### src/rtl/var_bw_mul_pkg.sv
// -----------------------------------------------------------------------------
// var_bw_mul_pkg
// Shared types and helpers for the variable bit-width pipelined multiplier.
//   mode_e       : operation mode (full, two lanes, four lanes, reserved)
//   lane_count() : number of independent lanes a mode splits the operands into
//   stage_t      : contents of one pipeline stage (valid, mode, err, product)
// -----------------------------------------------------------------------------
package var_bw_mul_pkg;

    typedef enum logic [1:0] {
        MODE_FULL    = 2'd0,
        MODE_HALF    = 2'd1,
        MODE_QUARTER = 2'd2,
        MODE_RSVD    = 2'd3
    } mode_e;

    // Product field is sized for the widest supported operand (WIDTH = 64).
    // Narrower instances zero-extend into it and synthesis trims the rest.
    localparam int MAX_WIDTH = 64;
    localparam int STG_P_W   = 2 * MAX_WIDTH;

    // The reserved mode is evaluated as a full-width product.
    function automatic int unsigned lane_count(input mode_e m);
        int unsigned n;
        case (m)
            MODE_HALF:    n = 2;
            MODE_QUARTER: n = 4;
            default:      n = 1;
        endcase
        return n;
    endfunction

    typedef struct packed {
        logic                 valid;
        mode_e                mode;
        logic                 err;
        logic [STG_P_W-1:0]   product;
    } stage_t;

endpackage

### src/rtl/var_bw_mul_core.sv
// -----------------------------------------------------------------------------
// var_bw_mul_core
// Purely combinational partitioned multiplier. Each operand is cut into four
// quarters of Q = WIDTH/4 bits; all 16 quarter-by-quarter sub-products are
// formed and only those whose quarters fall in the same lane are summed.
//   mode : 0 full, 1 two lanes, 2 four lanes, 3 treated as full
//   a, b : WIDTH-bit unsigned operands
//   p    : 2*WIDTH-bit result, lane k at p[k*2L +: 2L]
// -----------------------------------------------------------------------------
module var_bw_mul_core
    import var_bw_mul_pkg::*;
#(
    parameter int WIDTH = 16
) (
    input  logic [1:0]         mode,
    input  logic [WIDTH-1:0]   a,
    input  logic [WIDTH-1:0]   b,
    output logic [2*WIDTH-1:0] p
);

    localparam int Q   = WIDTH / 4;
    localparam int P_W = 2 * WIDTH;

    int unsigned    grp;
    logic [Q-1:0]   a_q;
    logic [Q-1:0]   b_q;
    logic [2*Q-1:0] pp;
    logic [P_W-1:0] acc;

    // Sub-product a_i*b_j carries weight 2^((i+j)*Q). Within a lane of G
    // quarters the same shift lands the lane product at its own 2L-bit slot,
    // so masking out cross-lane pairs is all that separates the lanes. Each
    // lane product fits in 2L bits, so no sum can spill into the next lane.
    always_comb begin
        grp = 4 / lane_count(mode_e'(mode));
        a_q = '0;
        b_q = '0;
        pp  = '0;
        acc = '0;
        for (int i = 0; i < 4; i++) begin
            for (int j = 0; j < 4; j++) begin
                if ((i / grp) == (j / grp)) begin
                    a_q = a[i*Q +: Q];
                    b_q = b[j*Q +: Q];
                    pp  = {{Q{1'b0}}, a_q} * {{Q{1'b0}}, b_q};
                    acc = acc + (P_W'(pp) << ((i + j) * Q));
                end
            end
        end
    end

    assign p = acc;

endmodule

### src/rtl/var_bw_mul_pipe.sv
// -----------------------------------------------------------------------------
// var_bw_mul_pipe
// Pipelined variable bit-width multiplier with valid/ready on both sides.
// The combinational core sits ahead of stage 0; LATENCY register stages then
// carry valid, mode, err and product. All stages advance together whenever
// the output slot is empty or being taken, otherwise everything holds.
//   clk, rst_n          : clock, asynchronous active-low reset
//   in_valid/in_ready   : operand handshake (in_ready is combinational)
//   in_mode, in_a, in_b : mode and WIDTH-bit operands
//   out_valid/out_ready : result handshake
//   out_p               : 2*WIDTH-bit product(s)
//   out_mode, out_err   : mode of the result, set err for reserved mode 3
// -----------------------------------------------------------------------------
module var_bw_mul_pipe
    import var_bw_mul_pkg::*;
#(
    parameter int WIDTH   = 16,
    parameter int LATENCY = 2
) (
    input  logic               clk,
    input  logic               rst_n,
    input  logic               in_valid,
    output logic               in_ready,
    input  logic [1:0]         in_mode,
    input  logic [WIDTH-1:0]   in_a,
    input  logic [WIDTH-1:0]   in_b,
    output logic               out_valid,
    input  logic               out_ready,
    output logic [2*WIDTH-1:0] out_p,
    output logic [1:0]         out_mode,
    output logic               out_err
);

    localparam int P_W = 2 * WIDTH;

    generate
        if ((WIDTH % 4) != 0 || WIDTH < 8 || WIDTH > MAX_WIDTH) begin : g_bad_width
            $error("var_bw_mul_pipe: WIDTH must be a multiple of 4 in 8..64");
        end
        if (LATENCY < 1 || LATENCY > 4) begin : g_bad_latency
            $error("var_bw_mul_pipe: LATENCY must be 1..4");
        end
    endgenerate

    stage_t         stage_q [LATENCY];
    logic [P_W-1:0] core_p;
    logic           adv;

    var_bw_mul_core #(
        .WIDTH (WIDTH)
    ) u_core (
        .mode (in_mode),
        .a    (in_a),
        .b    (in_b),
        .p    (core_p)
    );

    // Whole pipe moves as one shift register; a stalled output freezes every
    // stage, so bubbles stay in place and order is preserved.
    assign adv      = !stage_q[LATENCY-1].valid || out_ready;
    assign in_ready = adv;

    always_ff @(posedge clk or negedge rst_n) begin
        if (!rst_n) begin
            for (int s = 0; s < LATENCY; s++) begin
                stage_q[s] <= '0;
            end
        end else if (adv) begin
            // stage 0: capture core result with its control
            stage_q[0].valid   <= in_valid;
            stage_q[0].mode    <= mode_e'(in_mode);
            stage_q[0].err     <= (mode_e'(in_mode) == MODE_RSVD);
            stage_q[0].product <= STG_P_W'(core_p);
            // stages 1..LATENCY-1: plain shift
            for (int s = 1; s < LATENCY; s++) begin
                stage_q[s] <= stage_q[s-1];
            end
        end
    end

    assign out_valid = stage_q[LATENCY-1].valid;
    assign out_mode  = stage_q[LATENCY-1].mode;
    assign out_err   = stage_q[LATENCY-1].err;
    assign out_p     = stage_q[LATENCY-1].product[P_W-1:0];

    // Upper product bits are always zero for narrow instances; fold them
    // into a sink so they are visibly intentional.
    generate
        if (P_W < STG_P_W) begin : g_hi_sink
            logic unused_hi;
            assign unused_hi = ^stage_q[LATENCY-1].product[STG_P_W-1:P_W];
        end
    endgenerate

endmodule

### config.mk
export PLATFORM = ihp-sg13g2
export DESIGN_NAME = var_bw_mul_pipe
export DESIGN_NICKNAME = d
export VERILOG_FILES = /design/src/rtl/var_bw_mul_pkg.sv /design/src/rtl/var_bw_mul_core.sv /design/src/rtl/var_bw_mul_pipe.sv
export SDC_FILE = /design/constraint.sdc
export NUM_CORES = 1
export LEC_CHECK = 0
export BUFFER_PORTS_ARGS = -buffer_cell sg13g2_buf_2
export CAP_MARGIN = 0
export CORE_ASPECT_RATIO = 0.7
export CORE_MARGIN = 20
export CORE_UTILIZATION = 50
export CTS_BUF_LIST = sg13g2_buf_4
export DETAILED_ROUTE_END_ITERATION = 12
export GPL_TIMING_DRIVEN = 0
export PLACE_DENSITY = 0.72
export RECOVER_POWER = 25
export REMOVE_ABC_BUFFERS = 1
export SLEW_MARGIN = 20
export SYNTH_ARGS = -nofsm -noshare
export SYNTH_HDL_FRONTEND = slang
export SYNTH_SLANG_ARGS = --single-unit
### constraint.sdc
create_clock -name clk -period 14.95 [get_ports clk]
set_input_delay 2.99 -clock clk [delete_from_list [all_inputs] [get_ports clk]]
set_output_delay 2.99 -clock clk [all_outputs]
set_load 0.05 [all_outputs]
After elaboration in Yosys (flattened, before gate mapping)
Index checks and enable logic that the tools add are counted.
- bitwise gates (word level): 0
- reductions and logical operators: 2
- div/mod/pow operators: 5
- shifts and indexed selects: 0
- order comparisons: 0
- multipliers: 16
- $add $sub $neg: 15
- muxes and demuxes: 13
- eq/ne operators: 15
- operators by type and width (operator ; count):
    32-bit == test ; 12
    32-bit 2-to-1 mux ; 12
    32-bit by 20-bit adder with 32-bit output ; 4
    4-bit by 4-bit multiplier with 8-bit output ; 16
    32-bit by 16-bit adder with 32-bit output ; 3
    32-bit by 24-bit adder with 32-bit output ; 3
    32-bit by 28-bit adder with 32-bit output ; 2
    2-bit by 32-bit divider with 32-bit output (first input constant) ; 2
    32-bit by 12-bit adder with 32-bit output ; 1
    32-bit adder ; 1
    0-bit by 32-bit divider with 32-bit output ; 1
    1-bit by 32-bit divider with 32-bit output (first input constant) ; 1
    3-bit by 32-bit divider with 32-bit output (first input constant) ; 1
    8-bit by 12-bit adder with 13-bit output ; 1
    3-bit case mux with 2 select lines ; 1
    2-bit == test (second input constant) ; 2
    2-bit by 1-bit == test with 1-bit output (second input constant) ; 1
    1-bit zero test ; 1
    1-bit logical OR ; 1
- bits in registers: 72
- bits in writable memories: 0
- bits in read-only memories: 0
- memories: 0
- word-level logic and storage cells: 74
- bits in latches: 0

Depth between registers and ports, before layout
- word-level depth: 31
- depth in mapped cells: 82

Modules after synthesis
Synthesis repeated with hierarchy kept, for this count alone.
- cells, all modules: 3458
- area, all modules: 39921.3 um^2
- modules (own cells, without submodules) (module ; area each (um^2) ; times used ; seq. area each (um^2) ; cells an instance):
    var_bw_mul_core ; 34458.2 ; 1 ; 0.0 ; 3270
    var_bw_mul_pipe ; 5463.2 ; 1 ; 3527.2 ; 188

Worst setup path after synthesis
OpenSTA, ideal clock, no wires.
- kind: input to register
- start: input port in_a[1]
- end: register stage_q[161] (netlist bit)
- cell stages on the path: 74
- path buffers: 19
- path slack: 3299 ps
- arrival: 11530 ps
- required time: 14828 ps
- cell sequence: buf_8 and2_1 buf_2 nand4_1 buf_8 and3_1 a22oi_1 buf_4 and4_1 or3_1 buf_2 o21ai_1 buf_4 a221oi_1 buf_4 buf_16 mux2_2 o21ai_1 (+38 left out) a21oi_2 xor2_1 a221oi_1 buf_4 o21ai_1 nand3b_1 a221oi_1 buf_2 nor2b_2 o21ai_1 a22oi_1 nor3_2 o21ai_1 buf_4 nand2b_2 a21oi_1 xnor2_1 o21ai_1
- longest elaborated chain between the ends: 28
- elaborated cells between the ends (all ways): 31
- those cells by class: add/sub (15); mul (4); mux (12)
- RTL lines (item ; line ; source):
    from (decl) ; var_bw_mul_pipe.sv:25 ; input logic [WIDTH-1:0] in_a,
    4-bit by 4-bit multiplier with 8-bit output ; var_bw_mul_core.sv:45 ; pp = {{Q{1'b0}}, a_q} * {{Q{1'b0}}, b_q};
    8-bit by 12-bit adder with 13-bit output ; var_bw_mul_core.sv:46 ; acc = acc + (P_W'(pp) << ((i + j) * Q));
    32-bit 2-to-1 mux ; var_bw_mul_core.sv:42 ; if ((i / grp) == (j / grp)) begin
    32-bit by 16-bit adder with 32-bit output ; var_bw_mul_core.sv:46 ;
    32-bit 2-to-1 mux ; var_bw_mul_core.sv:42 ;
    32-bit by 20-bit adder with 32-bit output ; var_bw_mul_core.sv:46 ;
    32-bit 2-to-1 mux (*) ; var_bw_mul_core.sv:42 ;
    32-bit by 12-bit adder with 32-bit output ; var_bw_mul_core.sv:46 ;
    (+12 left out) ; n/a ;
    32-bit 2-to-1 mux (*) ; var_bw_mul_core.sv:42 ;
    32-bit by 20-bit adder with 32-bit output ; var_bw_mul_core.sv:46 ;
    32-bit 2-to-1 mux (*) ; var_bw_mul_core.sv:42 ;
    32-bit by 24-bit adder with 32-bit output ; var_bw_mul_core.sv:46 ;
    32-bit 2-to-1 mux (*) ; var_bw_mul_core.sv:42 ;
    32-bit by 28-bit adder with 32-bit output ; var_bw_mul_core.sv:46 ;
    32-bit 2-to-1 mux (*) ; var_bw_mul_core.sv:42 ;
    32-bit adder (*) ; var_bw_mul_core.sv:46 ;
    to (signal, indexed assignment) ; var_bw_mul_pipe.sv:76 ; stage_q[s] <= stage_q[s-1];
    to (decl) ; var_bw_mul_pipe.sv:45 ; stage_t stage_q [LATENCY];
Mark *: on every way between the ends. The rest lies on a longest branch, timed or not.
A chain may end at the register's enable or synchronous reset.

Worst setup path in the final report
- start: input port in_a[2]
- end: register stage_q[161] (netlist bit)
Same word-level chain as after synthesis.

==> Flow_metrics.wiki <==
{| class="wikitable"
! Metric !! Value
|-
| Period minus WS final || 14.34 ns
|-
| Status || finished with violations
|-
| Congestion Overflow GR || 0
|-
| Synth-to-layout area growth || -3.97%
|-
| Summed negative setup slack over all endpoints || 0 ns
|-
| Buffers added on ports || 74
|-
| TritonCTS clock tree || done
|-
| Crit Path Max Fanout || 8
|-
| Clock tree root driver cell || sg13g2_buf_4
|-
| Max Root-Sink Buffers || 2
|-
| Via count of the first global-routing pass || 21.6k
|-
| Max-cap violations || 0
|-
| Placement Rows || 59
|-
| Share of the cycle needed by the critical path after routing || 95.9%
|-
| Worst vdd rail ir drop || 0.00283 V
|-
| Number of clock sinks || 72
|-
| Share of cell area taken by muxes after synthesis || 4.21%
|-
| Total power consumption of the routed design || 2540 uW
|-
| Clock Skews || 0.0141 ns
|-
| Instance count of the mapped netlist || 3,263
|-
| Number of well taps || 0
|-
| HPWL after DPL || 79,700 um
|-
| Launch point of the worst hold path || stage_q[261]
|-
| Fraction of final layout cells sized beyond drive strength 1 || 5.38%
|-
| Synthesized-area fraction occupied by ao, oa, aoi and oai cells || 23.0%
|-
| Global-route wire length before repair || 144,000 um
|-
| Starting density of the core || 50.8%
|-
| Mean area per synthesized cell || 11.2 sq um
|-
| Post-route DRC || 0
|-
| Routed wire length per instance || 29.4 um
|-
| Cell occurring most often along the worst timing path || sg13g2_o21ai_1
|-
| Number of vias per cell || 7.03
|-
| Clock buffers created by TritonCTS || 17
|-
| Seq cells post-synth || 72
|-
| Core Area || 71,900 sq um
|-
| Number of library cell types mapped by synthesis || 47
|-
| Die Y-Extent || 266 um
|-
| Post-route cell area || 35,100 sq um
|-
| CP required || 15.13 ns
|-
| GR Util All Layers || 12.6%
|-
| Xor/xnor share of the synthesized area || 14.8%
|-
| Routability cong. || 0.535
|-
| Number of antenna diodes || 0
|-
| Cell type with the highest aggregate area in the netlist || sg13g2_xnor2_1
|-
| Upper clock frequency limit || 0.0697 GHz
|-
| CP max stage cell || sg13g2_o21ai_1
|-
| Detail Route Antenna Nets || 0
|-
| Worst Setup End Kind || register
|-
| Slew of the pin with the lowest slew margin || 0.659 ns
|-
| Final routed wirelength across all metal layers || 96,200 um
|-
| Minimum setup slack after placement || -0.176 ns
|-
| Max-slew headroom || 73.7%
|-
| I/O pin count || 75
|-
| Number of endpoints with negative hold slack in the final report || 0
|-
| P per Cell Area || 72.4 nW/um^2
|-
| Number of pins exceeding their max-slew limit in the final report || 0
|-
| Startpoint of the worst register-to-register path || out_valid
|-
| Main combinational cell family by area after synthesis || simple AND/OR/NAND/NOR gates
|-
| Cell area reported after detailed placement || 34,400 sq um
|-
| Crit path setup slack, layout || 0.613 ns
|-
| Crit path largest cell delay || 0.26 ns
|-
| Starting DRC count in detailed routing || 1,860
|-
| Critical path startpoint || in_a[2]
|-
| Cell types occupying the most area after synthesis || sg13g2_xnor2_1 11%, sg13g2_dfrbpq_1 9.7%, sg13g2_nand2_1 8.0%
|-
| Width of the chip || 363 um
|-
| Dominant synthesized flop cell || sg13g2_dfrbpq_1
|-
| Leakage || 2.42 uW
|-
| Sort of element at the start of the critical path || input pin
|-
| Final-stage net count || 3,301
|-
| Simple logic cell fraction of the synthesized area || 33.4%
|-
| Area enclosed by the die boundary || 96,600 sq um
|-
| Largest net degree at the start of global routing || 17
|-
| H-tree Lvls || 4
|-
| CTS hold repair buffers || 0
|-
| Max-fanout violation count || 1
|-
| Area share of the leading cell type in the synthesized netlist || 11.2%
|-
| Clock slew at reported path FFs || 0.04 ns
|-
| Hold Slack || 0.289 ns
|-
| Hold Path Class || register to register
|-
| Summed instance area of the synthesized netlist || 36,500 sq um
|-
| Antenna violations before repair || 0
|-
| Violated checks || max-fanout violations
|-
| Drt first pass iters || 5
|-
| Critical path class || input pin to register
|-
| Portion of the post-synthesis area used by sequential elements || 9.66%
|-
| Finish-stage setup viols || 0
|-
| Crit path DAT || 14.52 ns
|-
| Source-to-sink clock delay at the later pin of the worst-skew pair || 0.33 ns
|-
| Number of vias in the routed layout || 23.0k
|-
| Ys Warns || 1
|}
[per-layer routing]
metal	part of all wire [%]	wire (um)	GRT usage, %	vias to the layer above
Metal4	8.7	8380	0.613	85
Metal2	41	39400	27.0	10500
Metal1	-	-	-	11100
Metal3	49	47300	22.7	1245
Metal5	1.2	1200	0.393	-
[metrics by stage]
stage,util (%),std cells
2_1_floorplan,-,2851
3_3_place_gp,45.0,2925
3_5_place_dp,47.8,3202
6_report,48.7,3269
4_1_cts,48.2,3227
5_1_grt,48.7,3269
[area by class of cell]
class	count	area, sq um
Clock buffer	17	247
Clock inverter	8	43.5
Fill cell	4559	36900
Multi-Input combinational cell	2670	27600
Inverter	109	602
Sequential cell	72	3530
Timing Repair Buffer	393	3060
[state kept, by name, summed over array words and instances, names as in the netlist]
| signal | flops |
|---|---|
| out_err | 1 |
| out_valid | 1 |
| out_p | 32 |
| stage_q | 36 |
| out_mode | 2 |
[power by group]
part	switching (uW)	total [uW]	internal [uW]
sequential	24.9	401	376
clock	57.9	103	43.2
combinational	1210	2040	822
[critical path: cells and delay by family]
family                    cells  cell delay [ns]
and+or+nand+nor              10             1.61
AOI/OAI and AO/OA            34             5.39
xor gates and xnor gates      7             1.05
buffers and inverters        17             2.97
muxes                         3             0.49
[worst paths after layout]
| path | to | slack, ns | cells after the start |
|---|---|---|---|
| max | stage_q[161] | 0.61 | 71 |
| min | stage_q[261] | 0.29 | 2 |
| max reg2reg | stage_q[163] | 12.89 | 11 |
| min reg2reg | stage_q[261] | 0.29 | 2 |
| max in group asynchronous | out_p[1] | 10.81 | 5 |
| min in group asynchronous | stage_q[146] | 3.21 | 2 |
[cells by family after synthesis]
group | count (synthesis)
AND/OR/NAND/NOR | 1382
AO/OA/AOI/OAI | 831
multiplexers | 84
XOR/XNOR | 373
buffers and inverters | 521
flip-flops | 72
[cell usage in the layout, fill, tap and decap left out, types with 8 or more instances in the layout]
cell,Yosys,routed
sg13g2_nor2_1,265,265
sg13g2_nor3_2,7,8
sg13g2_and2_1,78,78
sg13g2_and3_1,30,30
sg13g2_or4_1,9,9
sg13g2_nand2b_1,87,87
sg13g2_and4_1,22,22
sg13g2_o21ai_1,312,312
sg13g2_or3_1,26,26
sg13g2_dfrbpq_1,72,72
sg13g2_nor2b_1,35,35
sg13g2_nand3b_1,20,20
sg13g2_nor3_1,81,80
sg13g2_mux2_1,77,77
sg13g2_inv_1,106,114
sg13g2_or2_1,48,48
sg13g2_nand2_1,402,402
sg13g2_nand4_1,63,63
sg13g2_nor4_1,38,37
sg13g2_a21oi_1,265,264
sg13g2_buf_4,49,20
sg13g2_nand3_1,134,134
sg13g2_xor2_1,92,92
sg13g2_a221oi_1,55,55
sg13g2_a21o_1,90,90
sg13g2_xnor2_1,281,281
sg13g2_buf_2,55,82
sg13g2_a21oi_2,13,14
sg13g2_buf_1,248,306
sg13g2_a22oi_1,94,94
[timing repair]
| item | CTS | global route |
|---|---|---|
| endpoints found under the setup margin | 0 | 7 |
| setup buffers | 0 | 42 |
| gates resized for setup | 0 | 4 |
[synthesized netlist by cell type (4+ instances only)]
cell / instances
sg13g2_or3_2: 4
sg13g2_a221oi_1: 55
sg13g2_a21oi_1: 265
sg13g2_dfrbpq_1: 72
sg13g2_buf_8: 42
sg13g2_mux2_1: 77
sg13g2_and3_1: 30
sg13g2_buf_2: 55
sg13g2_and2_1: 78
sg13g2_nor3_1: 81
sg13g2_nor4_1: 38
sg13g2_inv_1: 106
sg13g2_mux2_2: 7
sg13g2_buf_4: 49
sg13g2_or3_1: 26
sg13g2_nand2_1: 402
sg13g2_and3_2: 5
sg13g2_o21ai_1: 312
sg13g2_nand2b_2: 4
sg13g2_xnor2_1: 281
sg13g2_or2_2: 4
sg13g2_nand2b_1: 87
sg13g2_nand4_1: 63
sg13g2_xor2_1: 92
sg13g2_nand3_1: 134
sg13g2_nand3b_1: 20
sg13g2_a22oi_1: 94
sg13g2_a21oi_2: 13
sg13g2_nor2_1: 265
sg13g2_buf_16: 18
sg13g2_nand2_2: 5
sg13g2_nor3_2: 7
sg13g2_buf_1: 248
sg13g2_or2_1: 48
sg13g2_and4_1: 22
sg13g2_nor2b_1: 35
sg13g2_or4_1: 9
sg13g2_nor4_2: 6
sg13g2_a21o_1: 90
Note: power is estimated with default switching activity, not from simulation.
